## config.mk

```make
export PLATFORM = ihp-sg13g2
export DESIGN_NAME = decode_hazard_ctrl_flat
export DESIGN_NICKNAME = d
export VERILOG_FILES = /design/src/rtl/pipe_pkg.sv /design/src/rtl/decode_hazard_ctrl_if.sv /design/src/rtl/hazard_tracker.sv /design/src/rtl/decode_hazard_ctrl.sv /design/src/flat_wrapper.sv
export SDC_FILE = /design/constraint.sdc
export NUM_CORES = 1
export LEC_CHECK = 0
export ABC_AREA = 1
export BUFFER_PORTS_ARGS = -buffer_cell sg13g2_buf_2
export CAP_MARGIN = 40
export CORE_ASPECT_RATIO = 1.5
export CORE_MARGIN = 25
export CORE_UTILIZATION = 49
export DETAILED_ROUTE_END_ITERATION = 6
export PLACE_DENSITY = 0.77
export SYNTH_ARGS = -nofsm -noshare
export SYNTH_HDL_FRONTEND = slang
export SYNTH_SLANG_ARGS = --single-unit
```

## constraint.sdc

```tcl
create_clock -name clk -period 1.56 [get_ports clk]
set_input_delay 0.39 -clock clk [delete_from_list [all_inputs] [get_ports clk]]
set_output_delay 0.39 -clock clk [all_outputs]
set_load 0.05 [all_outputs]
```

## src/rtl/pipe_pkg.sv

```systemverilog
// Shared types for the decode hazard controller: FSM states, register index width, tracker entry.
package pipe_pkg;

    localparam int REG_IDX_W = 5;

    typedef enum logic [1:0] {
        RUN   = 2'd0,
        STALL = 2'd1,
        FLUSH = 2'd2
    } ctrl_state_e;

    typedef struct packed {
        logic                 valid;
        logic [REG_IDX_W-1:0] dest;
        logic                 is_load;
    } track_entry_t;

endpackage

```

## src/rtl/decode_hazard_ctrl_if.sv

```systemverilog
// ID-stage request and pipeline-control response bundle for decode_hazard_ctrl.
interface decode_hazard_ctrl_if;
    import pipe_pkg::*;

    logic                 id_valid;
    logic [REG_IDX_W-1:0] id_src1;
    logic [REG_IDX_W-1:0] id_src2;
    logic [REG_IDX_W-1:0] id_dest;
    logic                 id_writes;
    logic                 id_is_load;
    logic                 ex_mispredict;
    logic                 stall_if;
    logic                 stall_id;
    logic                 bubble_ex;
    logic                 flush_if;
    logic                 flush_id;
    logic [1:0]           ctrl_state;
    logic [15:0]          stall_cnt;

    modport master (
        output id_valid, id_src1, id_src2, id_dest, id_writes, id_is_load, ex_mispredict,
        input  stall_if, stall_id, bubble_ex, flush_if, flush_id, ctrl_state, stall_cnt
    );

    modport slave (
        input  id_valid, id_src1, id_src2, id_dest, id_writes, id_is_load, ex_mispredict,
        output stall_if, stall_id, bubble_ex, flush_if, flush_id, ctrl_state, stall_cnt
    );

endinterface

```

## src/rtl/hazard_tracker.sv

```systemverilog
// In-flight destination tracker (EX, MEM, WB...) with source comparators producing the hazard flag.
// DECODE_HAZARD_FORWARD_EN: only a load sitting in EX can cause a hazard (load-use).
module hazard_tracker
    import pipe_pkg::*;
#(
    parameter int TRACK_DEPTH = 3
) (
    input  logic                 clk,
    input  logic                 rst,
    input  track_entry_t         i_entry,
    input  logic                 i_id_valid,
    input  logic [REG_IDX_W-1:0] i_src1,
    input  logic [REG_IDX_W-1:0] i_src2,
    output logic                 o_hazard
);

    track_entry_t r_entries [TRACK_DEPTH];
    logic         w_match;

    always_ff @(posedge clk or posedge rst) begin
        if (rst) begin
            for (int k = 0; k < TRACK_DEPTH; k++) begin
                r_entries[k] <= '0;
            end
        end else begin
            r_entries[0] <= i_entry;
            for (int k = 1; k < TRACK_DEPTH; k++) begin
                r_entries[k] <= r_entries[k-1];
            end
        end
    end

    always_comb begin
        w_match = 1'b0;
`ifdef DECODE_HAZARD_FORWARD_EN
        if (r_entries[0].valid && r_entries[0].is_load &&
            ((r_entries[0].dest == i_src1) || (r_entries[0].dest == i_src2))) begin
            w_match = 1'b1;
        end
`else
        for (int k = 0; k < TRACK_DEPTH; k++) begin
            if (r_entries[k].valid &&
                ((r_entries[k].dest == i_src1) || (r_entries[k].dest == i_src2))) begin
                w_match = 1'b1;
            end
        end
`endif
    end

    assign o_hazard = i_id_valid && w_match;

endmodule

```

## src/rtl/decode_hazard_ctrl.sv

```systemverilog
// Decode hazard controller: RUN/STALL/FLUSH FSM, flush timer and saturating stall counter.
// Optional DECODE_HAZARD_FORWARD_EN narrows hazards to load-use (handled in hazard_tracker).
module decode_hazard_ctrl
    import pipe_pkg::*;
#(
    parameter int FLUSH_CYCLES = 2,
    parameter int TRACK_DEPTH  = 3
) (
    input  logic                 clk,
    input  logic                 rst,
    decode_hazard_ctrl_if.slave  hz_bus
);

    localparam logic [2:0] FLUSH_LOAD = 3'(FLUSH_CYCLES);

    ctrl_state_e  r_state;
    ctrl_state_e  w_next_state;
    logic [2:0]   r_flush_cnt;
    logic [2:0]   w_next_flush_cnt;
    logic [15:0]  r_stall_cnt;
    logic         w_hazard;
    logic         w_active;
    track_entry_t w_new_entry;

    assign w_active = (r_state == RUN) || (r_state == STALL);

    // Only an instruction that actually issues into EX this cycle is recorded as in flight.
    assign w_new_entry.valid   = (r_state == RUN) && !w_hazard && hz_bus.id_valid && hz_bus.id_writes;
    assign w_new_entry.dest    = hz_bus.id_dest;
    assign w_new_entry.is_load = hz_bus.id_is_load;

    hazard_tracker #(
        .TRACK_DEPTH (TRACK_DEPTH)
    ) u_tracker (
        .clk        (clk),
        .rst        (rst),
        .i_entry    (w_new_entry),
        .i_id_valid (hz_bus.id_valid),
        .i_src1     (hz_bus.id_src1),
        .i_src2     (hz_bus.id_src2),
        .o_hazard   (w_hazard)
    );

    always_ff @(posedge clk or posedge rst) begin
        if (rst) begin
            r_state     <= RUN;
            r_flush_cnt <= '0;
        end else begin
            r_state     <= w_next_state;
            r_flush_cnt <= w_next_flush_cnt;
        end
    end

    // A mispredict always wins; inside FLUSH it restarts the full flush window.
    always_comb begin
        w_next_state     = r_state;
        w_next_flush_cnt = r_flush_cnt;
        case (r_state)
            RUN, STALL: begin
                if (hz_bus.ex_mispredict) begin
                    w_next_state     = FLUSH;
                    w_next_flush_cnt = FLUSH_LOAD;
                end else if (w_hazard) begin
                    w_next_state = STALL;
                end else begin
                    w_next_state = RUN;
                end
            end
            FLUSH: begin
                if (hz_bus.ex_mispredict) begin
                    w_next_flush_cnt = FLUSH_LOAD;
                end else if (r_flush_cnt <= 3'd1) begin
                    w_next_state     = RUN;
                    w_next_flush_cnt = '0;
                end else begin
                    w_next_flush_cnt = r_flush_cnt - 3'd1;
                end
            end
            default: begin
                w_next_state     = RUN;
                w_next_flush_cnt = '0;
            end
        endcase
    end

    always_ff @(posedge clk or posedge rst) begin
        if (rst) begin
            r_stall_cnt <= '0;
        end else if ((r_state == STALL) && (r_stall_cnt != 16'hFFFF)) begin
            r_stall_cnt <= r_stall_cnt + 16'd1;
        end
    end

    assign hz_bus.stall_if   = w_active && w_hazard;
    assign hz_bus.stall_id   = w_active && w_hazard;
    assign hz_bus.bubble_ex  = w_active && w_hazard;
    assign hz_bus.flush_if   = (r_state == FLUSH);
    assign hz_bus.flush_id   = (r_state == FLUSH);
    assign hz_bus.ctrl_state = r_state;
    assign hz_bus.stall_cnt  = r_stall_cnt;

endmodule

```

## src/flat_wrapper.sv

```systemverilog
// flat-port wrapper written by rule: the top's interface ports become plain ports
module decode_hazard_ctrl_flat import pipe_pkg::*;
#(
    parameter int FLUSH_CYCLES = 2,
    parameter int TRACK_DEPTH  = 3
)
  (clk, rst, hz_bus_id_valid, hz_bus_id_src1, hz_bus_id_src2, hz_bus_id_dest, hz_bus_id_writes, hz_bus_id_is_load, hz_bus_ex_mispredict, hz_bus_stall_if, hz_bus_stall_id, hz_bus_bubble_ex, hz_bus_flush_if, hz_bus_flush_id, hz_bus_ctrl_state, hz_bus_stall_cnt);
  decode_hazard_ctrl_if hz_bus_i ();
  input  logic clk;
  input  logic rst;
  input wire logic [$bits(hz_bus_i.id_valid)-1:0] hz_bus_id_valid;
  input wire logic [$bits(hz_bus_i.id_src1)-1:0] hz_bus_id_src1;
  input wire logic [$bits(hz_bus_i.id_src2)-1:0] hz_bus_id_src2;
  input wire logic [$bits(hz_bus_i.id_dest)-1:0] hz_bus_id_dest;
  input wire logic [$bits(hz_bus_i.id_writes)-1:0] hz_bus_id_writes;
  input wire logic [$bits(hz_bus_i.id_is_load)-1:0] hz_bus_id_is_load;
  input wire logic [$bits(hz_bus_i.ex_mispredict)-1:0] hz_bus_ex_mispredict;
  output wire logic [$bits(hz_bus_i.stall_if)-1:0] hz_bus_stall_if;
  output wire logic [$bits(hz_bus_i.stall_id)-1:0] hz_bus_stall_id;
  output wire logic [$bits(hz_bus_i.bubble_ex)-1:0] hz_bus_bubble_ex;
  output wire logic [$bits(hz_bus_i.flush_if)-1:0] hz_bus_flush_if;
  output wire logic [$bits(hz_bus_i.flush_id)-1:0] hz_bus_flush_id;
  output wire logic [$bits(hz_bus_i.ctrl_state)-1:0] hz_bus_ctrl_state;
  output wire logic [$bits(hz_bus_i.stall_cnt)-1:0] hz_bus_stall_cnt;
  assign hz_bus_i.id_valid = hz_bus_id_valid;
  assign hz_bus_i.id_src1 = hz_bus_id_src1;
  assign hz_bus_i.id_src2 = hz_bus_id_src2;
  assign hz_bus_i.id_dest = hz_bus_id_dest;
  assign hz_bus_i.id_writes = hz_bus_id_writes;
  assign hz_bus_i.id_is_load = hz_bus_id_is_load;
  assign hz_bus_i.ex_mispredict = hz_bus_ex_mispredict;
  assign hz_bus_stall_if = hz_bus_i.stall_if;
  assign hz_bus_stall_id = hz_bus_i.stall_id;
  assign hz_bus_bubble_ex = hz_bus_i.bubble_ex;
  assign hz_bus_flush_if = hz_bus_i.flush_if;
  assign hz_bus_flush_id = hz_bus_i.flush_id;
  assign hz_bus_ctrl_state = hz_bus_i.ctrl_state;
  assign hz_bus_stall_cnt = hz_bus_i.stall_cnt;
  decode_hazard_ctrl #(.FLUSH_CYCLES(FLUSH_CYCLES), .TRACK_DEPTH(TRACK_DEPTH)) u_core (.clk(clk), .rst(rst), .hz_bus(hz_bus_i));
endmodule
```

## ihp-sg13g2_excerpts/config.mk

```make
# Excerpt of ihp-sg13g2/config.mk
# A value set with ?= is a default, which the design's own settings replace.
export DONT_USE_CELLS += \
sg13g2_lgcp_1 \
sg13g2_sighold \
sg13g2_slgcp_1 \
sg13g2_dfrbp_2
export IO_PLACER_V ?= Metal2
export IO_PLACER_H ?= Metal3
export CORE_MARGIN ?= 17.5
export PLACE_DENSITY ?= 0.65
export MIN_ROUTING_LAYER    ?= Metal2
export MAX_ROUTING_LAYER    ?= Metal5
```

## ihp-sg13g2_excerpts/tech.lef

```lef
# Excerpt of ihp-sg13g2/lef/sg13g2_tech.lef
LAYER Metal1
  TYPE ROUTING ;
  DIRECTION HORIZONTAL ;
  PITCH 0.42 ;
  WIDTH 0.16 ;
END Metal1
LAYER Metal2
  TYPE ROUTING ;
  DIRECTION VERTICAL ;
  PITCH 0.48 ;
  WIDTH 0.20 ;
END Metal2
LAYER Metal3
  TYPE ROUTING ;
  DIRECTION HORIZONTAL ;
  PITCH 0.42 ;
  WIDTH 0.20 ;
END Metal3
LAYER Metal4
  TYPE ROUTING ;
  DIRECTION VERTICAL ;
  PITCH 0.48 ;
  WIDTH 0.20 ;
END Metal4
LAYER Metal5
  TYPE ROUTING ;
  DIRECTION HORIZONTAL ;
  PITCH 0.42 ;
  WIDTH 0.20 ;
END Metal5
# Excerpt of ihp-sg13g2/lef/sg13g2_stdcell.lef
SITE CoreSite
  CLASS CORE ;
  SIZE 0.48 BY 3.78 ;
END CoreSite
```

## ihp-sg13g2_excerpts/setRC.tcl

```tcl
# Excerpt of ihp-sg13g2/setRC.tcl
# kohm/um and pF/um, for estimates until the routed wires are extracted.
set_layer_rc -layer Metal2 -resistance 2.53519E-03 -capacitance 1.69121E-04
set_layer_rc -layer Metal3 -resistance 1.54329E-03 -capacitance 1.82832E-04
set_layer_rc -layer Metal4 -resistance 6.31424E-04 -capacitance 1.66454E-04
set_layer_rc -layer Metal5 -resistance 6.84051E-04 -capacitance 8.57431E-05
set_wire_rc -signal -resistance 2.07259E-03 -capacitance 1.73072E-04
set_wire_rc -clock -resistance 2.48603E-03 -capacitance 1.44812E-04
```

## ihp-sg13g2_excerpts/cells.lib

```liberty
/* Excerpt of the cell library that the flow read, with its values unchanged. Cells: for some kinds
   of gate, the type with the most instances after synthesis of run 1. It also covers part of the
   worst setup path after synthesis of run 1. Some of that path's arcs have their delay table, in
   full. Other cells, attributes and tables are omitted. */
/* ihp-sg13g2/lib/sg13g2_stdcell_typ_1p20V_25C.lib */
library (sg13g2_stdcell_typ_1p20V_25C) {
  delay_model : table_lookup;
  capacitive_load_unit (1,pf);
  leakage_power_unit : "1pW";
  time_unit : "1ns";
  voltage_unit : "1V";
  input_threshold_pct_fall : 50;
  input_threshold_pct_rise : 50;
  nom_temperature : 25;
  nom_voltage : 1.2;
  output_threshold_pct_fall : 50;
  output_threshold_pct_rise : 50;
  slew_lower_threshold_pct_fall : 20;
  slew_lower_threshold_pct_rise : 20;
  slew_upper_threshold_pct_fall : 80;
  slew_upper_threshold_pct_rise : 80;
  operating_conditions (sg13g2_stdcell_typ_1p20V_25C) {
    process : 1;
    temperature : 25;
    voltage : 1.2;
  }
  lu_table_template (TIMING_DELAY_7x7ds1) {
    variable_1 : input_net_transition;
    variable_2 : total_output_net_capacitance;
  }
  cell (sg13g2_buf_1) {
    area : 7.2576;
    pin (X) {
      direction : "output";
      function : "A";
      timing () {
        related_pin : "A";
        timing_sense : positive_unate;
        timing_type : combinational;
        cell_rise (TIMING_DELAY_7x7ds1) {
          index_1 ("0.0186, 0.0966, 0.174, 0.3294, 0.6408, 1.263, 2.5074");
          index_2 ("0.001, 0.0234, 0.039, 0.0648, 0.108, 0.18, 0.3");
          values ( \
            "0.0497009, 0.115315, 0.158891, 0.230819, 0.350969, 0.551218, 0.884669", \
            "0.0829743, 0.149228, 0.192875, 0.26469, 0.385024, 0.585176, 0.91895", \
            "0.103788, 0.170779, 0.214343, 0.286279, 0.406452, 0.606907, 0.940268", \
            "0.132908, 0.202704, 0.246186, 0.317797, 0.437829, 0.63809, 0.971759", \
            "0.172056, 0.249008, 0.292117, 0.363637, 0.483223, 0.683356, 1.01661", \
            "0.224761, 0.315172, 0.358203, 0.429152, 0.5489, 0.747993, 1.08054", \
            "0.295565, 0.406667, 0.45348, 0.525325, 0.64542, 0.845755, 1.1786" \
          );
        }
      }
    }
    pin (A) {
      direction : "input";
      capacitance : 0.00226339;
      rise_capacitance : 0.00229273;
      fall_capacitance : 0.00223405;
    }
  }
  cell (sg13g2_dfrbpq_1) {
    area : 48.9888;
    cell_leakage_power : 510.516;
    pin (Q) {
      direction : "output";
      function : "IQ";
    }
    pin (CLK) {
      direction : "input";
      capacitance : 0.00276968;
      rise_capacitance : 0.00296935;
      fall_capacitance : 0.00253673;
    }
    pin (D) {
      direction : "input";
      capacitance : 0.00141962;
      rise_capacitance : 0.00140953;
      fall_capacitance : 0.00142972;
    }
    pin (RESET_B) {
      direction : "input";
      capacitance : 0.00508666;
      rise_capacitance : 0.00509659;
      fall_capacitance : 0.00507838;
    }
    ff (IQ,IQN) {
      clear : "RESET_B'";
      clocked_on : "CLK";
      next_state : "D";
    }
  }
  cell (sg13g2_inv_1) {
    area : 5.4432;
    cell_leakage_power : 63.0032;
    pin (Y) {
      direction : "output";
      function : "!(A)";
    }
    pin (A) {
      direction : "input";
      capacitance : 0.00286745;
      rise_capacitance : 0.0029192;
      fall_capacitance : 0.00281571;
    }
  }
  cell (sg13g2_nand2_1) {
    area : 7.2576;
    cell_leakage_power : 81.2456;
    pin (Y) {
      direction : "output";
      function : "!(A*B)";
      timing () {
        related_pin : "B";
        timing_sense : negative_unate;
        timing_type : combinational;
        cell_rise (TIMING_DELAY_7x7ds1) {
          index_1 ("0.0186, 0.0966, 0.174, 0.3294, 0.6408, 1.263, 2.5074");
          index_2 ("0.001, 0.0234, 0.039, 0.0648, 0.108, 0.18, 0.3");
          values ( \
            "0.0264791, 0.090237, 0.133536, 0.204924, 0.324401, 0.523744, 0.855106", \
            "0.0522366, 0.133473, 0.178013, 0.249646, 0.36911, 0.568743, 0.899858", \
            "0.0659379, 0.1681, 0.217453, 0.29175, 0.411651, 0.610547, 0.942475", \
            "0.0840519, 0.222351, 0.284003, 0.369849, 0.497313, 0.699015, 1.03054", \
            "0.106256, 0.301444, 0.384298, 0.495999, 0.649235, 0.869541, 1.20945", \
            "0.131124, 0.403961, 0.522651, 0.673976, 0.877915, 1.15026, 1.53505", \
            "0.154918, 0.530652, 0.699457, 0.919187, 1.20134, 1.57142, 2.06205" \
          );
        }
      }
    }
    pin (A) {
      direction : "input";
      capacitance : 0.00288593;
      rise_capacitance : 0.00292764;
      fall_capacitance : 0.00284422;
    }
    pin (B) {
      direction : "input";
      capacitance : 0.00297812;
      rise_capacitance : 0.00309603;
      fall_capacitance : 0.0028602;
    }
  }
  cell (sg13g2_nor2_1) {
    area : 7.2576;
    cell_leakage_power : 82.9235;
    pin (Y) {
      direction : "output";
      function : "!(A+B)";
    }
    pin (A) {
      direction : "input";
      capacitance : 0.00304068;
      rise_capacitance : 0.00301218;
      fall_capacitance : 0.00306918;
    }
    pin (B) {
      direction : "input";
      capacitance : 0.00291906;
      rise_capacitance : 0.00299277;
      fall_capacitance : 0.00284534;
    }
  }
  cell (sg13g2_nor2b_1) {
    area : 9.072;
    pin (Y) {
      direction : "output";
      function : "!(A+!B_N)";
      timing () {
        related_pin : "A";
        timing_sense : negative_unate;
        timing_type : combinational;
        cell_rise (TIMING_DELAY_7x7ds1) {
          index_1 ("0.0186, 0.0966, 0.174, 0.3294, 0.6408, 1.263, 2.5074");
          index_2 ("0.001, 0.0234, 0.039, 0.0648, 0.108, 0.18, 0.3");
          values ( \
            "0.035322, 0.168088, 0.258256, 0.406608, 0.655046, 1.06863, 1.75833", \
            "0.0582541, 0.20336, 0.293643, 0.442558, 0.691437, 1.1055, 1.79641", \
            "0.0706163, 0.236802, 0.328509, 0.477004, 0.725775, 1.13966, 1.83025", \
            "0.0874777, 0.29499, 0.396034, 0.549591, 0.798989, 1.21307, 1.90281", \
            "0.110197, 0.382883, 0.507566, 0.682776, 0.945476, 1.363, 2.05223", \
            "0.139934, 0.503086, 0.664438, 0.88547, 1.19399, 1.64713, 2.34657", \
            "0.178388, 0.659803, 0.878622, 1.17002, 1.56731, 2.11396, 2.89765" \
          );
        }
      }
    }
    pin (A) {
      direction : "input";
      capacitance : 0.00292348;
      rise_capacitance : 0.00299738;
      fall_capacitance : 0.00284958;
    }
    pin (B_N) {
      direction : "input";
      capacitance : 0.00226593;
      rise_capacitance : 0.00229613;
      fall_capacitance : 0.00223574;
    }
  }
  cell (sg13g2_xnor2_1) {
    area : 14.5152;
    cell_leakage_power : 194.767;
    pin (Y) {
      direction : "output";
      function : "!(A^B)";
    }
    pin (A) {
      direction : "input";
      capacitance : 0.00562179;
      rise_capacitance : 0.00565498;
      fall_capacitance : 0.0055886;
    }
    pin (B) {
      direction : "input";
      capacitance : 0.00508831;
      rise_capacitance : 0.00510961;
      fall_capacitance : 0.00506701;
    }
  }
}
```

== Cells and area after synthesis of run 1, for the excerpt's cell types ==
{| class="wikitable"
|+ Cells by type
! cell !! count !! area (µm²)
|-
| dfrbpq_1 || 39 || 1910.6
|-
| nand2_1 || 33 || 239.5
|-
| inv_1 || 31 || 168.7
|-
| xnor2_1 || 12 || 174.2
|-
| nor2_1 || 12 || 87.1
|-
| nor2b_1 || 8 || 72.6
|-
| buf_1 || 4 || 29.0
|-
| other types (15) || 83 || 921.4
|-
| all cells || 222 || 3603.1
|}

== Worst setup path after synthesis of run 1, arc by arc ==
No wires, ideal clock.

* Path kind: input-to-output
* Input arrival: 0.3900 ns

{| class="wikitable"
|+ Arcs
! cell !! pins !! transitions !! input slew (ns) !! output load (pF) !! arc delay (ns) !! arrival at the output (ns)
|-
| inv_1 || A -> Y || fall -> rise || 0.0000 || 0.0127 || 0.0467 || 0.4367
|-
| o21ai_1 || A1 -> Y || rise -> fall || 0.0557 || 0.0028 || 0.0670 || 0.5037
|-
| a221oi_1 || C1 -> Y || fall -> rise || 0.0405 || 0.0029 || 0.0832 || 0.5869
|-
| nand3_1 || A -> Y || rise -> fall || 0.1070 || 0.0029 || 0.0841 || 0.6709
|-
| nand2_1 || B -> Y || fall -> rise || 0.0638 || 0.0029 || 0.0478 || 0.7187
|-
| nand2_1 || A -> Y || rise -> fall || 0.0357 || 0.0028 || 0.0432 || 0.7619
|-
| nand2_1 || A -> Y || fall -> rise || 0.0322 || 0.0030 || 0.0323 || 0.7942
|-
| a21oi_1 || B1 -> Y || rise -> fall || 0.0282 || 0.0051 || 0.0350 || 0.8292
|-
| nor2b_1 || A -> Y || fall -> rise || 0.0517 || 0.0571 || 0.3777 || 1.2068
|-
| buf_1 || A -> X || rise -> rise || 0.4788 || 0.0500 || 0.2987 || 1.5056
|}

* Arrival time: 1.5056 ns
* Required time: 1.1700 ns
* Setup slack: -0.3356 ns

==> impl_metrics.prom, run 1 <==
# TYPE chip_impl_metric gauge
chip_impl_metric{name="numCtsBuffers",unit=""} 9
chip_impl_info{name="critPathMostFrequentCell",value="sg13g2_nand2_2"} 1
chip_impl_metric{name="finalSetupViolCount",unit=""} 3
chip_impl_metric{name="whs_path_depth",unit=""} 0
chip_impl_info{name="mostFrequentLayoutCells",value="sg13g2_buf_1, sg13g2_buf_2, sg13g2_dfrbpq_1"} 1
chip_impl_metric{name="number_of_max_fanout_violations_in_the_final_report",unit=""} 0
chip_impl_metric{name="worst_slew_pin_slew",unit="ns"} 0.2307
chip_impl_metric{name="core.rowCount",unit=""} 27
chip_impl_info{name="cts-root-buf",value="sg13g2_buf_4"} 1
chip_impl_info{name="min-delay-start",value="u_core.u_tracker.r_entries[20]"} 1
chip_impl_metric{name="pin_count",unit=""} 44
chip_impl_metric{name="via_count_of_the_first_global_routing_pass",unit=""} 1731
chip_impl_metric{name="via_count",unit=""} 1817
chip_impl_info{name="tritoncts",value="done"} 1
chip_impl_info{name="cp_cell_sequence",value="buf_2, inv_2, a221oi_1, nand4_1, nand2_2, nand2_2, nand2_2, a21oi_2, nor2b_2, buf_8"} 1
chip_impl_info{name="layout.cells.most_common",value="sg13g2_buf_1"} 1
chip_impl_metric{name="skew",unit="ns"} 0.006005
chip_impl_info{name="violations_in_the_final_reports",value="setup timing"} 1
chip_impl_metric{name="initial_cell_density_of_the_core",unit="%"} 51.08
chip_impl_metric{name="drc_errors",unit=""} 0
chip_impl_metric{name="cts-root-to-sink-buffers",unit=""} 2
chip_impl_info{name="setup_repair_after_global_routing_missed_its_margin",value="yes"} 1
chip_impl_metric{name="finalWorstSetupSlack",unit="ns"} -0.1074
chip_impl_metric{name="irDropWorstVdd",unit="uV"} 8558
chip_impl_info{name="grt-busiest-layer",value="Metal2"} 1
chip_impl_metric{name="num_antenna_cells",unit=""} 0
chip_impl_metric{name="hold_violations",unit=""} 0
chip_impl_metric{name="antenna_found_initial",unit=""} 0
chip_impl_metric{name="grt_residual_overflow",unit=""} 0
chip_impl_info{name="path_class",value="input port to primary output"} 1
chip_impl_metric{name="max_stage_delay",unit="ns"} 0.15
chip_impl_info{name="crit_start",value="hz_bus_id_src2[3]"} 1
chip_impl_metric{name="critPathRequiredTime",unit="ns"} 1.17
chip_impl_metric{name="gr-usage-metal4",unit="%"} 0.2782
chip_impl_metric{name="post_cts_hold_buffer_count",unit=""} 0
chip_impl_metric{name="maxSlewHeadroom",unit="%"} 90.80
chip_impl_metric{name="detailed_place_hpwl",unit="mm"} 5.578
chip_impl_info{name="critical_path.endpoint_type",value="primary output"} 1
chip_impl_metric{name="cellLeakagePower",unit="nW"} 172.7
chip_impl_metric{name="grt_max_degree",unit=""} 9
chip_impl_metric{name="synthesis.area_per_instance",unit="sq um"} 16.23
chip_impl_metric{name="post-place-cells",unit=""} 295
chip_impl_metric{name="area_growth",unit="%"} 31.87
chip_impl_metric{name="ctsHtreeMaxLevel",unit=""} 3
chip_impl_metric{name="post_route_non_filler_standard_cell_count",unit=""} 329
chip_impl_metric{name="synth_cell_type_count",unit=""} 22
chip_impl_metric{name="core",unit="sq mm"} 0.007054
chip_impl_metric{name="num-fill-cells",unit=""} 355
chip_impl_metric{name="detail_route.first_pass.iterations",unit=""} 4
chip_impl_metric{name="portBuffers",unit=""} 42
chip_impl_metric{name="syn-num-nets",unit=""} 243
chip_impl_info{name="reg2reg_from",value="u_core.hz_bus.stall_cnt[1]"} 1
chip_impl_metric{name="worst_skew_pair.late_latency",unit="ns"} 0.23
chip_impl_metric{name="synth_sequential_area_ratio",unit="%"} 53.03
chip_impl_metric{name="die_span_in_y",unit="microns"} 155.0
chip_impl_metric{name="globalRouteTotalUtil",unit="%"} 5.446
chip_impl_info{name="outcome",value="finished with violations"} 1
chip_impl_metric{name="detail_route.iter0.violations",unit=""} 114
chip_impl_metric{name="clock-sinks",unit=""} 39
chip_impl_info{name="slowest_stage",value="sg13g2_a221oi_1"} 1
chip_impl_metric{name="finalCritPeriodShare",unit="%"} 106.9
chip_impl_metric{name="taps",unit=""} 0
chip_impl_metric{name="grt.metal2_usage",unit="%"} 15.17
chip_impl_metric{name="via_per_inst",unit=""} 5.523
chip_impl_metric{name="grt_pass1_wl",unit="mm"} 10.94
chip_impl_metric{name="route.final.wire_length",unit="mm"} 7.263
chip_impl_metric{name="p_per_area",unit="mW/mm^2"} 430.5
chip_impl_metric{name="number_of_cells_on_the_worst_reg_to_reg_path",unit=""} 11
chip_impl_metric{name="finalWorstPathRequiredPeriod",unit="ns"} 1.667
chip_impl_metric{name="antenna_violating_nets_post_route",unit=""} 0
chip_impl_metric{name="max_transition_viols_final",unit=""} 0
chip_impl_metric{name="die_x",unit="microns"} 120.0
chip_impl_info{name="dominantRegCellSynth",value="sg13g2_dfrbpq_1"} 1
chip_impl_metric{name="synth.cell_area",unit="sq mm"} 0.003603
chip_impl_info{name="crit_path_start_kind",value="input port"} 1
chip_impl_metric{name="max-cap-violations",unit=""} 0
chip_impl_metric{name="drt-wirelength-per-cell",unit="microns"} 22.08
chip_impl_metric{name="gr_layer_usage_metal3",unit="%"} 7.266
chip_impl_metric{name="postSynthRegisterBits",unit=""} 39
chip_impl_metric{name="cts.reportedPaths.clkPinSlew",unit="ns"} 0.04
chip_impl_metric{name="clock.fmax",unit="MHz"} 599.7
chip_impl_info{name="timing.hold.worst.class",value="register to register"} 1
chip_impl_metric{name="post_synth_inst_count",unit=""} 222
chip_impl_metric{name="yosys_synthesis_warning_count",unit=""} 1
chip_impl_metric{name="final_net_count",unit=""} 345
chip_impl_metric{name="drive_gt1_share",unit="%"} 30.70
chip_impl_metric{name="design.die.area",unit="sq mm"} 0.01861
chip_impl_metric{name="worst_ep_arrival_time",unit="ns"} 1.28
chip_impl_metric{name="totalPowerFinal",unit="mW"} 2.046
chip_impl_metric{name="path_max_fanout",unit=""} 4
chip_impl_metric{name="gpl.final_weighted_congestion",unit=""} 0.5028
-- state kept, by name, indices dropped and copies added, names as in the netlist --
name                        cells
u_core.u_tracker.r_entries     18
u_core.hz_bus.stall_cnt        16
u_core.r_flush_cnt              3
u_core.hz_bus.ctrl_state        2
-- per-stage QoR --
step	util (%)	worst slack, ns	hold slack (ns)	area, sq um	setup TNS [ns]
5_1_grt	67.36	-0.1817	0.2220	4752	-2.028
3_5_place_dp	59.98	-0.1078	0.1957	4231	-0.3194
2_1_floorplan	-	-0.1647	0.1932	3629	-2.305
4_1_cts	64.43	-0.1225	0.2188	4545	-0.3659
3_3_place_gp	59.98	-0.08364	0.1959	4231	-0.2503
6_report	67.36	-0.1074	0.2157	4752	-0.3207
-- worst max-delay path: cells and delay by family --
family / cells / cell delay (ns)
AOI/OAI and AO/OA: 2 / 0.19
buffers and inverters: 3 / 0.26
and+or+nand+nor: 5 / 0.44
-- power breakdown --
group          switching (mW)  internal, mW  total, mW
logic                  0.0939        0.0707      0.165
clock network           0.226         0.256      0.482
registers              0.0211          1.38       1.40
total                   0.341          1.70       2.05
-- per-layer routing --
metal | wire [microns] | vias up | part of all wire (%)
Metal1 | - | 970 | -
Metal2 | 4238 | 804 | 58
Metal3 | 2782 | 43 | 38
Metal4 | 242 | 0 | 3.3
Metal5 | 0 | - | 0
-- area by class of cell --
class / count / area (sq um) / area share, %
clock buffers: 15 / 174.2 / 3.666
inverters: 31 / 174.2 / 3.666
clock inverters: 1 / 5.443 / 0.1145
flip-flops and latches: 39 / 1925 / 40.51
multi-input cells: 146 / 1519 / 31.96
repair buffers: 97 / 954.4 / 20.08
-- Yosys cell counts (8+ instances only) --
master           instances  area share (%)
sg13g2_nor2b_1           8             2.0
sg13g2_nand3_1          18             4.5
sg13g2_xnor2_1          12             4.8
sg13g2_inv_1            31             4.7
sg13g2_a22oi_1           8             2.4
sg13g2_dfrbpq_1         39              53
sg13g2_xor2_1            9             3.6
sg13g2_nand2_1          33             6.6
sg13g2_nor2_1           12             2.4
sg13g2_nand2_2          12             3.6
sg13g2_o21ai_1           9             2.3
-- what timing repair did --
action	4_1_cts	5_1_grt
hold endpoints to repair	0	0
gates resized for setup	16	22
setup endpoints to repair	3	17
pin swaps	4	25
setup buffers	2	16
-- cells by family (layout without fill, tap and decap cells) --
family | after synthesis | in the layout | share of synthesized area (%)
AND/OR/NAND/NOR | 97 | 97 | 23.77
buffers and inverters | 37 | 144 | 6.395
flip-flops | 39 | 39 | 53.03
AO/OA/AOI/OAI | 28 | 28 | 8.351
XOR/XNOR | 21 | 21 | 8.460
-- worst paths after layout --
path / slack, ns / end
worst max-delay path: -0.11 / hz_bus_stall_id
worst min-delay path: 0.22 / u_core.u_tracker.r_entries[13]
worst max register to register: 0.01 / u_core.hz_bus.stall_cnt[2]
worst min register to register: 0.22 / u_core.u_tracker.r_entries[13]
max in group asynchronous: 0.77 / u_core.u_tracker.r_entries[16]
min in group asynchronous: 0.48 / u_core.u_tracker.r_entries[11]
Note: power is estimated with default switching activity, not from simulation.
==> run 2: changes to the inputs <==
- CAP_MARGIN: 40 -> 5
- CORE_UTILIZATION: 49 -> 50
- PLACE_DENSITY: 0.77 -> 0.75
- clock period: 1.56 -> 1.85 ns (I/O delays scaled with it)
==> run 2 against run 1 <==
The run now ends clean. First-iteration DRC count down 7.0%. Non-clock buffer count is 35 lower. Sequential share of layout area grew 3.1 points. Sequential power is 16% lower. Cell count down 12%. Cell area is 7.8% lower. Clock skew rose by 0.00078 ns. Count of clock-buffer cells in the layout is 6 lower. Largest cell class unchanged.
==> impl_metrics.prom, run 2 (same netlist as run 1, synthesis figures left out) <==
# TYPE chip_impl_metric gauge
chip_impl_info{name="timing.hold.worst.class",value="register to register"} 1
chip_impl_metric{name="detail_route.iter0.violations",unit=""} 106
chip_impl_metric{name="via_count",unit=""} 1673
chip_impl_metric{name="rrSetupSlack",unit="ns"} 0.19
chip_impl_metric{name="cts.reportedPaths.clkPinSlew",unit="ns"} 0.04
chip_impl_metric{name="worst_slew_pin_slew",unit="ns"} 0.3196
chip_impl_metric{name="num_antenna_cells",unit=""} 0
chip_impl_metric{name="num-fill-cells",unit=""} 386
chip_impl_metric{name="finalCritPeriodShare",unit="%"} 98.85
chip_impl_metric{name="clock-sinks",unit=""} 39
chip_impl_metric{name="maxSlewHeadroom",unit="%"} 87.25
chip_impl_metric{name="detailroute.wirelength.metal3",unit="mm"} 2.560
chip_impl_metric{name="hold_violations",unit=""} 0
chip_impl_info{name="registers.top_by_ff_count",value="u_core.u_tracker.r_entries"} 1
chip_impl_metric{name="totalPowerFinal",unit="mW"} 1.673
chip_impl_metric{name="core",unit="sq mm"} 0.007005
chip_impl_metric{name="number_of_max_fanout_violations_in_the_final_report",unit=""} 0
chip_impl_metric{name="final_net_count",unit=""} 310
chip_impl_info{name="tritoncts",value="done"} 1
chip_impl_info{name="critPathMostFrequentCell",value="sg13g2_nand2_2"} 1
chip_impl_metric{name="grt_max_degree",unit=""} 9
chip_impl_metric{name="worst_ep_arrival_time",unit="ns"} 1.37
chip_impl_metric{name="portBuffers",unit=""} 42
chip_impl_metric{name="numCtsBuffers",unit=""} 9
chip_impl_info{name="outcome",value="finished, final reports clean"} 1
chip_impl_metric{name="metal4_length",unit="microns"} 264
chip_impl_metric{name="path_max_fanout",unit=""} 4
chip_impl_metric{name="irDropWorstVdd",unit="uV"} 7751
chip_impl_metric{name="core.rowCount",unit=""} 27
chip_impl_metric{name="detailed_place_hpwl",unit="mm"} 5.360
chip_impl_info{name="slowest_stage",value="sg13g2_nand3_1"} 1
chip_impl_metric{name="setup_tns",unit="ns"} 0
chip_impl_metric{name="via_per_inst",unit=""} 5.809
chip_impl_metric{name="taps",unit=""} 0
chip_impl_info{name="cts-root-buf",value="sg13g2_buf_4"} 1
chip_impl_metric{name="timing.critical_path.depth",unit=""} 11
chip_impl_info{name="crit_path_start_kind",value="input port"} 1
chip_impl_metric{name="placed_cell_area",unit="sq mm"} 0.004052
chip_impl_metric{name="pin_count",unit=""} 44
chip_impl_metric{name="path_buf_inv",unit=""} 2
chip_impl_info{name="rr_endpoint",value="u_core.hz_bus.stall_cnt[10]"} 1
chip_impl_metric{name="postLayoutCellArea",unit="sq mm"} 0.004382
chip_impl_metric{name="ctsHtreeMaxLevel",unit=""} 3
chip_impl_metric{name="skew",unit="ns"} 0.006785
chip_impl_metric{name="antenna_found_initial",unit=""} 0
chip_impl_metric{name="gpl.final_weighted_congestion",unit=""} 0.5068
chip_impl_metric{name="cts-root-to-sink-buffers",unit=""} 2
chip_impl_info{name="reg2reg_from",value="u_core.hz_bus.stall_cnt[0]"} 1
chip_impl_metric{name="route.final.wire_length",unit="mm"} 6.779
chip_impl_metric{name="antenna_violating_nets_post_route",unit=""} 0
chip_impl_info{name="critical_path.endpoint",value="hz_bus_stall_id"} 1
chip_impl_info{name="setup_repair_after_global_routing_missed_its_margin",value="yes"} 1
chip_impl_info{name="crit_family",value="simple AND/OR/NAND/NOR gates"} 1
chip_impl_metric{name="detail_route.first_pass.iterations",unit=""} 4
chip_impl_metric{name="globalRouteTotalUtil",unit="%"} 5.214
chip_impl_metric{name="grt_residual_overflow",unit=""} 0
chip_impl_metric{name="route.layer.metal2.wl",unit="mm"} 3.954
chip_impl_metric{name="post-place-cells",unit=""} 274
chip_impl_metric{name="drc_errors",unit=""} 0
chip_impl_metric{name="largest_register_ffs",unit=""} 18
chip_impl_info{name="path_class",value="input port to primary output"} 1
chip_impl_info{name="mostFrequentLayoutCells",value="sg13g2_dfrbpq_1, sg13g2_buf_2, sg13g2_inv_1, sg13g2_nand2_1"} 1
chip_impl_info{name="crit_start",value="hz_bus_id_src1[1]"} 1
chip_impl_metric{name="drive_gt1_share",unit="%"} 27.08
chip_impl_metric{name="final_util",unit="%"} 62.55
chip_impl_metric{name="post_route_non_filler_standard_cell_count",unit=""} 288
chip_impl_metric{name="initial_cell_density_of_the_core",unit="%"} 51.44
chip_impl_metric{name="grt_pass1_wl",unit="mm"} 10.39
chip_impl_metric{name="max_transition_viols_final",unit=""} 0
chip_impl_info{name="layout.cells.most_common",value="sg13g2_dfrbpq_1"} 1
chip_impl_metric{name="worst_skew_pair.late_latency",unit="ns"} 0.22
chip_impl_metric{name="die_span_in_y",unit="microns"} 154.0
chip_impl_metric{name="multi_input_combinational_cell_area",unit="sq mm"} 0.001493
chip_impl_metric{name="number_of_cells_on_the_worst_reg_to_reg_path",unit=""} 11
chip_impl_metric{name="max_stage_delay",unit="ns"} 0.15
chip_impl_info{name="min-delay-start",value="u_core.u_tracker.r_entries[13]"} 1
chip_impl_info{name="cp_cell_sequence",value="buf_2, nand2b_1, o21ai_1, a221oi_1, nand3_1, nand2_2, nand2_2, nand2_2, a21oi_2, nor2b_2, buf_8"} 1
chip_impl_metric{name="clock.fmax",unit="MHz"} 546.8
chip_impl_metric{name="drt-wirelength-per-cell",unit="microns"} 23.54
chip_impl_metric{name="critPathRequiredTime",unit="ns"} 1.39
chip_impl_metric{name="cellLeakagePower",unit="nW"} 184.9
chip_impl_metric{name="max-cap-violations",unit=""} 0
chip_impl_metric{name="finalSetupViolCount",unit=""} 0
chip_impl_metric{name="area_growth",unit="%"} 21.60
chip_impl_metric{name="p_per_area",unit="mW/mm^2"} 381.9
chip_impl_metric{name="layout.area.seq",unit="sq mm"} 0.001911
chip_impl_metric{name="via_count_of_the_first_global_routing_pass",unit=""} 1609
chip_impl_info{name="critical_path.endpoint_type",value="primary output"} 1
chip_impl_metric{name="die_x",unit="microns"} 119.3
chip_impl_metric{name="finalWorstPathRequiredPeriod",unit="ns"} 1.829
chip_impl_metric{name="design.die.area",unit="sq mm"} 0.01837
## run 2: layout make-up
type                            instances  share of cell area (%)
Sequential cell                        39                   43.60
Multi-Input combinational cell        146                   34.08
Timing Repair Buffer                   62                   15.16
Inverter                               31                   4.058
Clock buffer                            9                   2.981
Clock inverter                          1                  0.1242
## run 2: metrics by stage
step	hold WS [ns]	worst slack [ns]
after floorplan	0.1932	0.0006092
after global placement	0.1955	0.04557
after detailed placement	0.1978	0.02682
after CTS	0.2056	0.02042
after global routing	0.2102	-0.04070
final	0.2054	0.02121
## run 2: worst reg2reg max path: cells and delay by family, from the launching register on
family / cells / stage delay, ns
flip-flops: 1 / 0.25
AND/OR/NAND/NOR: 9 / 1.03
buffers and inverters: 2 / 0.27
## run 2: metal layers
metal	vias up	part of all wire (%)	global-route usage, %
Metal5	-	0	0
Metal4	0	3.9	0
Metal3	50	38	6.974
Metal2	726	58	14.77
Metal1	897	-	-
## run 2: timing repair
action                                  4_1_cts  5_1_grt
setup buffers                                 0        4
hold buffers                                  0        0
endpoints found under the setup margin        0       12
gates resized for setup                       0       22
## run 2: how the worst min path moves through the flow
| stage | end | slack [ns] | cells past startpoint |
|---|---|---|---|
| floorplan | u_core.u_tracker.r_entries[6] | 0.19 | 0 |
| global placement | u_core.u_tracker.r_entries[6] | 0.20 | 0 |
| detailed placement | u_core.u_tracker.r_entries[6] | 0.20 | 0 |
| CTS | u_core.u_tracker.r_entries[6] | 0.21 | 0 |
| global route | u_core.u_tracker.r_entries[6] | 0.21 | 0 |
| finish | u_core.u_tracker.r_entries[6] | 0.21 | 0 |
## run 2: report_power, final
part / internal (mW) / total [mW] / switching [mW]
sequential: 1.16 / 1.18 / 0.0177
clock: 0.180 / 0.362 / 0.182
combinational: 0.0579 / 0.134 / 0.0762
==> run 3: changes to the inputs <==
- PLACE_DENSITY: 0.75 -> 0.81
==> run 3 against run 2 <==
Cell area down 1.5%. Highest routed layer unchanged. Critical endpoint is now hz_bus_bubble_ex. Count of clock-buffer cells in the layout stayed put. Power shrank 0.35%. Routed wire length down 3.2%. Largest cell class unchanged. Utilization is 0.96 points lower. Fmax decreased by 2.0%. Hold slack better by 0.0038 ns. First-iteration DRC count is 27% lower. Sequential power barely moved. The flow now finishes with violations (setup timing). Largest power group unchanged. Setup slack got worse by 0.037 ns.
==> impl_metrics.prom, run 3 (same netlist as run 1, synthesis figures left out) <==
# TYPE chip_impl_metric gauge
chip_impl_metric{name="gpl.final_weighted_congestion",unit=""} 0.5165
chip_impl_info{name="timing.hold.worst.class",value="register to register"} 1
chip_impl_info{name="registers.top_by_ff_count",value="u_core.u_tracker.r_entries"} 1
chip_impl_metric{name="core.rowCount",unit=""} 27
chip_impl_metric{name="globalRouteTotalUtil",unit="%"} 5.047
chip_impl_metric{name="worst_skew_pair.late_latency",unit="ns"} 0.23
chip_impl_info{name="path_class",value="input port to primary output"} 1
chip_impl_metric{name="power_switching",unit="uW"} 275.6
chip_impl_metric{name="number_of_max_fanout_violations_in_the_final_report",unit=""} 0
chip_impl_metric{name="path_max_fanout",unit=""} 4
chip_impl_metric{name="p_per_area",unit="mW/mm^2"} 386.5
chip_impl_metric{name="irDropWorstVdd",unit="uV"} 3236
chip_impl_metric{name="route.final.wire_length",unit="mm"} 6.560
chip_impl_metric{name="post_route_non_filler_standard_cell_count",unit=""} 287
chip_impl_metric{name="via_count",unit=""} 1629
chip_impl_metric{name="clock.fmax",unit="MHz"} 536.1
chip_impl_metric{name="placed_cell_area",unit="sq mm"} 0.004061
chip_impl_metric{name="portBuffers",unit=""} 42
chip_impl_metric{name="post-place-cells",unit=""} 274
chip_impl_metric{name="drc_errors",unit=""} 0
chip_impl_metric{name="worst_slew_pin_slew",unit="ns"} 0.3273
chip_impl_metric{name="max-cap-violations",unit=""} 0
chip_impl_metric{name="antenna_found_initial",unit=""} 0
chip_impl_metric{name="power.share.clock",unit="%"} 21.8
chip_impl_metric{name="maxSlewHeadroom",unit="%"} 86.95
chip_impl_metric{name="core",unit="sq mm"} 0.007005
chip_impl_metric{name="cts.reportedPaths.clkPinSlew",unit="ns"} 0.05
chip_impl_metric{name="cellLeakagePower",unit="nW"} 191.1
chip_impl_metric{name="route.layer.metal2.wl",unit="mm"} 3.914
chip_impl_metric{name="post_cts_hold_buffer_count",unit=""} 0
chip_impl_metric{name="taps",unit=""} 0
chip_impl_metric{name="finalSetupViolCount",unit=""} 3
chip_impl_metric{name="detail_route.first_pass.iterations",unit=""} 4
chip_impl_info{name="critical_path.endpoint_type",value="primary output"} 1
chip_impl_info{name="layout.cells.most_common",value="sg13g2_buf_2"} 1
chip_impl_metric{name="finalCritPeriodShare",unit="%"} 100.8
chip_impl_metric{name="worst_ep_arrival_time",unit="ns"} 1.40
chip_impl_metric{name="totalPowerFinal",unit="mW"} 1.667
chip_impl_metric{name="design.die.area",unit="sq mm"} 0.01837
chip_impl_info{name="setup_repair_after_global_routing_missed_its_margin",value="yes"} 1
chip_impl_metric{name="cts-root-to-sink-buffers",unit=""} 2
chip_impl_metric{name="max_transition_viols_final",unit=""} 0
chip_impl_info{name="tritoncts",value="done"} 1
chip_impl_metric{name="drt-wirelength-per-cell",unit="microns"} 22.86
chip_impl_metric{name="postLayoutCellArea",unit="sq mm"} 0.004315
chip_impl_metric{name="preCtsSetupSlack",unit="ns"} 0.001409
chip_impl_metric{name="detail_route.iter0.violations",unit=""} 77
chip_impl_metric{name="finalWorstSetupSlack",unit="ns"} -0.01539
chip_impl_metric{name="metal4_length",unit="microns"} 257
chip_impl_metric{name="whs_path_depth",unit=""} 0
chip_impl_metric{name="antenna_violating_nets_post_route",unit=""} 0
chip_impl_metric{name="detailed_place_hpwl",unit="mm"} 5.214
chip_impl_metric{name="number_of_cells_on_the_worst_reg_to_reg_path",unit=""} 11
chip_impl_info{name="outcome",value="finished with violations"} 1
chip_impl_metric{name="num_antenna_cells",unit=""} 0
chip_impl_info{name="mostFrequentLayoutCells",value="sg13g2_buf_2, sg13g2_dfrbpq_1, sg13g2_inv_1, sg13g2_nand2_1, sg13g2_nand3_1"} 1
chip_impl_metric{name="ctsHtreeMaxLevel",unit=""} 3
chip_impl_metric{name="clock-sinks",unit=""} 39
chip_impl_info{name="crit_path_start_kind",value="input port"} 1
chip_impl_metric{name="numCtsBuffers",unit=""} 9
chip_impl_metric{name="final_net_count",unit=""} 309
chip_impl_metric{name="power.share.switching",unit="%"} 16.53
chip_impl_metric{name="grt_residual_overflow",unit=""} 0
chip_impl_metric{name="finalWorstPathRequiredPeriod",unit="ns"} 1.865
chip_impl_metric{name="detailroute.wirelength.metal3",unit="mm"} 2.387
chip_impl_metric{name="initial_cell_density_of_the_core",unit="%"} 51.44
chip_impl_metric{name="final_util",unit="%"} 61.59
chip_impl_metric{name="comb_power_share",unit="%"} 7.6
chip_impl_metric{name="pin_count",unit=""} 44
chip_impl_metric{name="power.internal",unit="mW"} 1.392
chip_impl_metric{name="largest_register_ffs",unit=""} 18
chip_impl_metric{name="hold_violations",unit=""} 0
chip_impl_metric{name="via_per_inst",unit=""} 5.676
chip_impl_metric{name="area_growth",unit="%"} 19.74
chip_impl_metric{name="grt_pass1_wl",unit="mm"} 10.17
chip_impl_metric{name="via_count_of_the_first_global_routing_pass",unit=""} 1679
chip_impl_info{name="violations_in_the_final_reports",value="setup timing"} 1
chip_impl_metric{name="skew",unit="ns"} 0.007088
chip_impl_metric{name="die_x",unit="microns"} 119.3
chip_impl_metric{name="critPathRequiredTime",unit="ns"} 1.39
chip_impl_info{name="cts-root-buf",value="sg13g2_buf_4"} 1
chip_impl_metric{name="die_span_in_y",unit="microns"} 154.0
chip_impl_metric{name="drive_gt1_share",unit="%"} 25.78
chip_impl_metric{name="grt_max_degree",unit=""} 9
chip_impl_metric{name="seq_power_share",unit="%"} 70.6
run 3: changes by cell type in the layout (fill, tap and decap cells not counted), moves of 2 or more:
cell | previous run | this run
sg13g2_buf_2 | 35 | 40
sg13g2_nand2_2 | 16 | 14
sg13g2_inv_1 | 29 | 31
sg13g2_buf_4 | 11 | 9
sg13g2_buf_8 | 6 | 4
sg13g2_buf_1 | 18 | 16
sg13g2_nand2_1 | 29 | 31
run 3: metal layers:
| layer | global-route usage (%) | part of all wire (%) | vias up |
|---|---|---|---|
| Metal4 | 0.3813 | 3.9 | 0 |
| Metal1 | - | - | 892 |
| Metal2 | 13.50 | 60 | 698 |
| Metal5 | 0 | 0 | - |
| Metal3 | 7.072 | 36 | 39 |
run 3: repair_timing:
item                                   CTS  global route
setup endpoints to repair                0             4
resized for setup                        0            14
setup buffers                            0             3
endpoints found under the hold margin    0             0
run 3: worst max-delay path, stage by stage:
cell             delay [ns]
sg13g2_buf_2           0.08
sg13g2_xor2_1          0.11
sg13g2_a221oi_1        0.11
sg13g2_nand4_1         0.13
sg13g2_nand2_1         0.06
sg13g2_nand2_1         0.06
sg13g2_nand2_2         0.05
sg13g2_a21oi_2         0.04
sg13g2_nor2b_2         0.15
sg13g2_buf_8           0.14
run 3: worst paths after layout:
path	startpoint	to	slack (ns)
min in group asynchronous	rst	u_core.r_flush_cnt[0]	0.56
min	u_core.u_tracker.r_entries[13]	u_core.u_tracker.r_entries[6]	0.21
max in group asynchronous	rst	u_core.hz_bus.stall_cnt[4]	0.91
min reg2reg	u_core.u_tracker.r_entries[13]	u_core.u_tracker.r_entries[6]	0.21
max reg2reg	u_core.hz_bus.stall_cnt[0]	u_core.hz_bus.stall_cnt[10]	0.24
max	hz_bus_id_src1[3]	hz_bus_bubble_ex	-0.02
run 3: cell type report:
| cell class | instances | area [sq um] |
|---|---|---|
| fillers | 380 | 2691 |
| flip-flops and latches | 39 | 1911 |
| multi-input cells | 146 | 1479 |
| repair buffers | 61 | 618.7 |
| inverters | 31 | 170.6 |
| clock buffers | 9 | 130.6 |
| clock inverters | 1 | 5.443 |
run 3: per-stage QoR:
step	hold slack (ns)	TNS [ns]
floorplan	0.1932	0
global placement	0.1959	0
detailed placement	0.1961	0
CTS	0.2074	0
global route	0.2152	-0.2364
finish	0.2092	-0.04067
run 3: power groups by stage:
stage | registers [mW] | logic [mW] | clock network, mW
final | 1.18 | 0.128 | 0.363
after global routing | 1.18 | 0.140 | 0.405
after CTS | 1.18 | 0.122 | 0.364
after detailed placement | 1.19 | 0.121 | 0
after global placement | 1.19 | 0.118 | 0
after floorplan | 1.19 | 0.0725 | 0
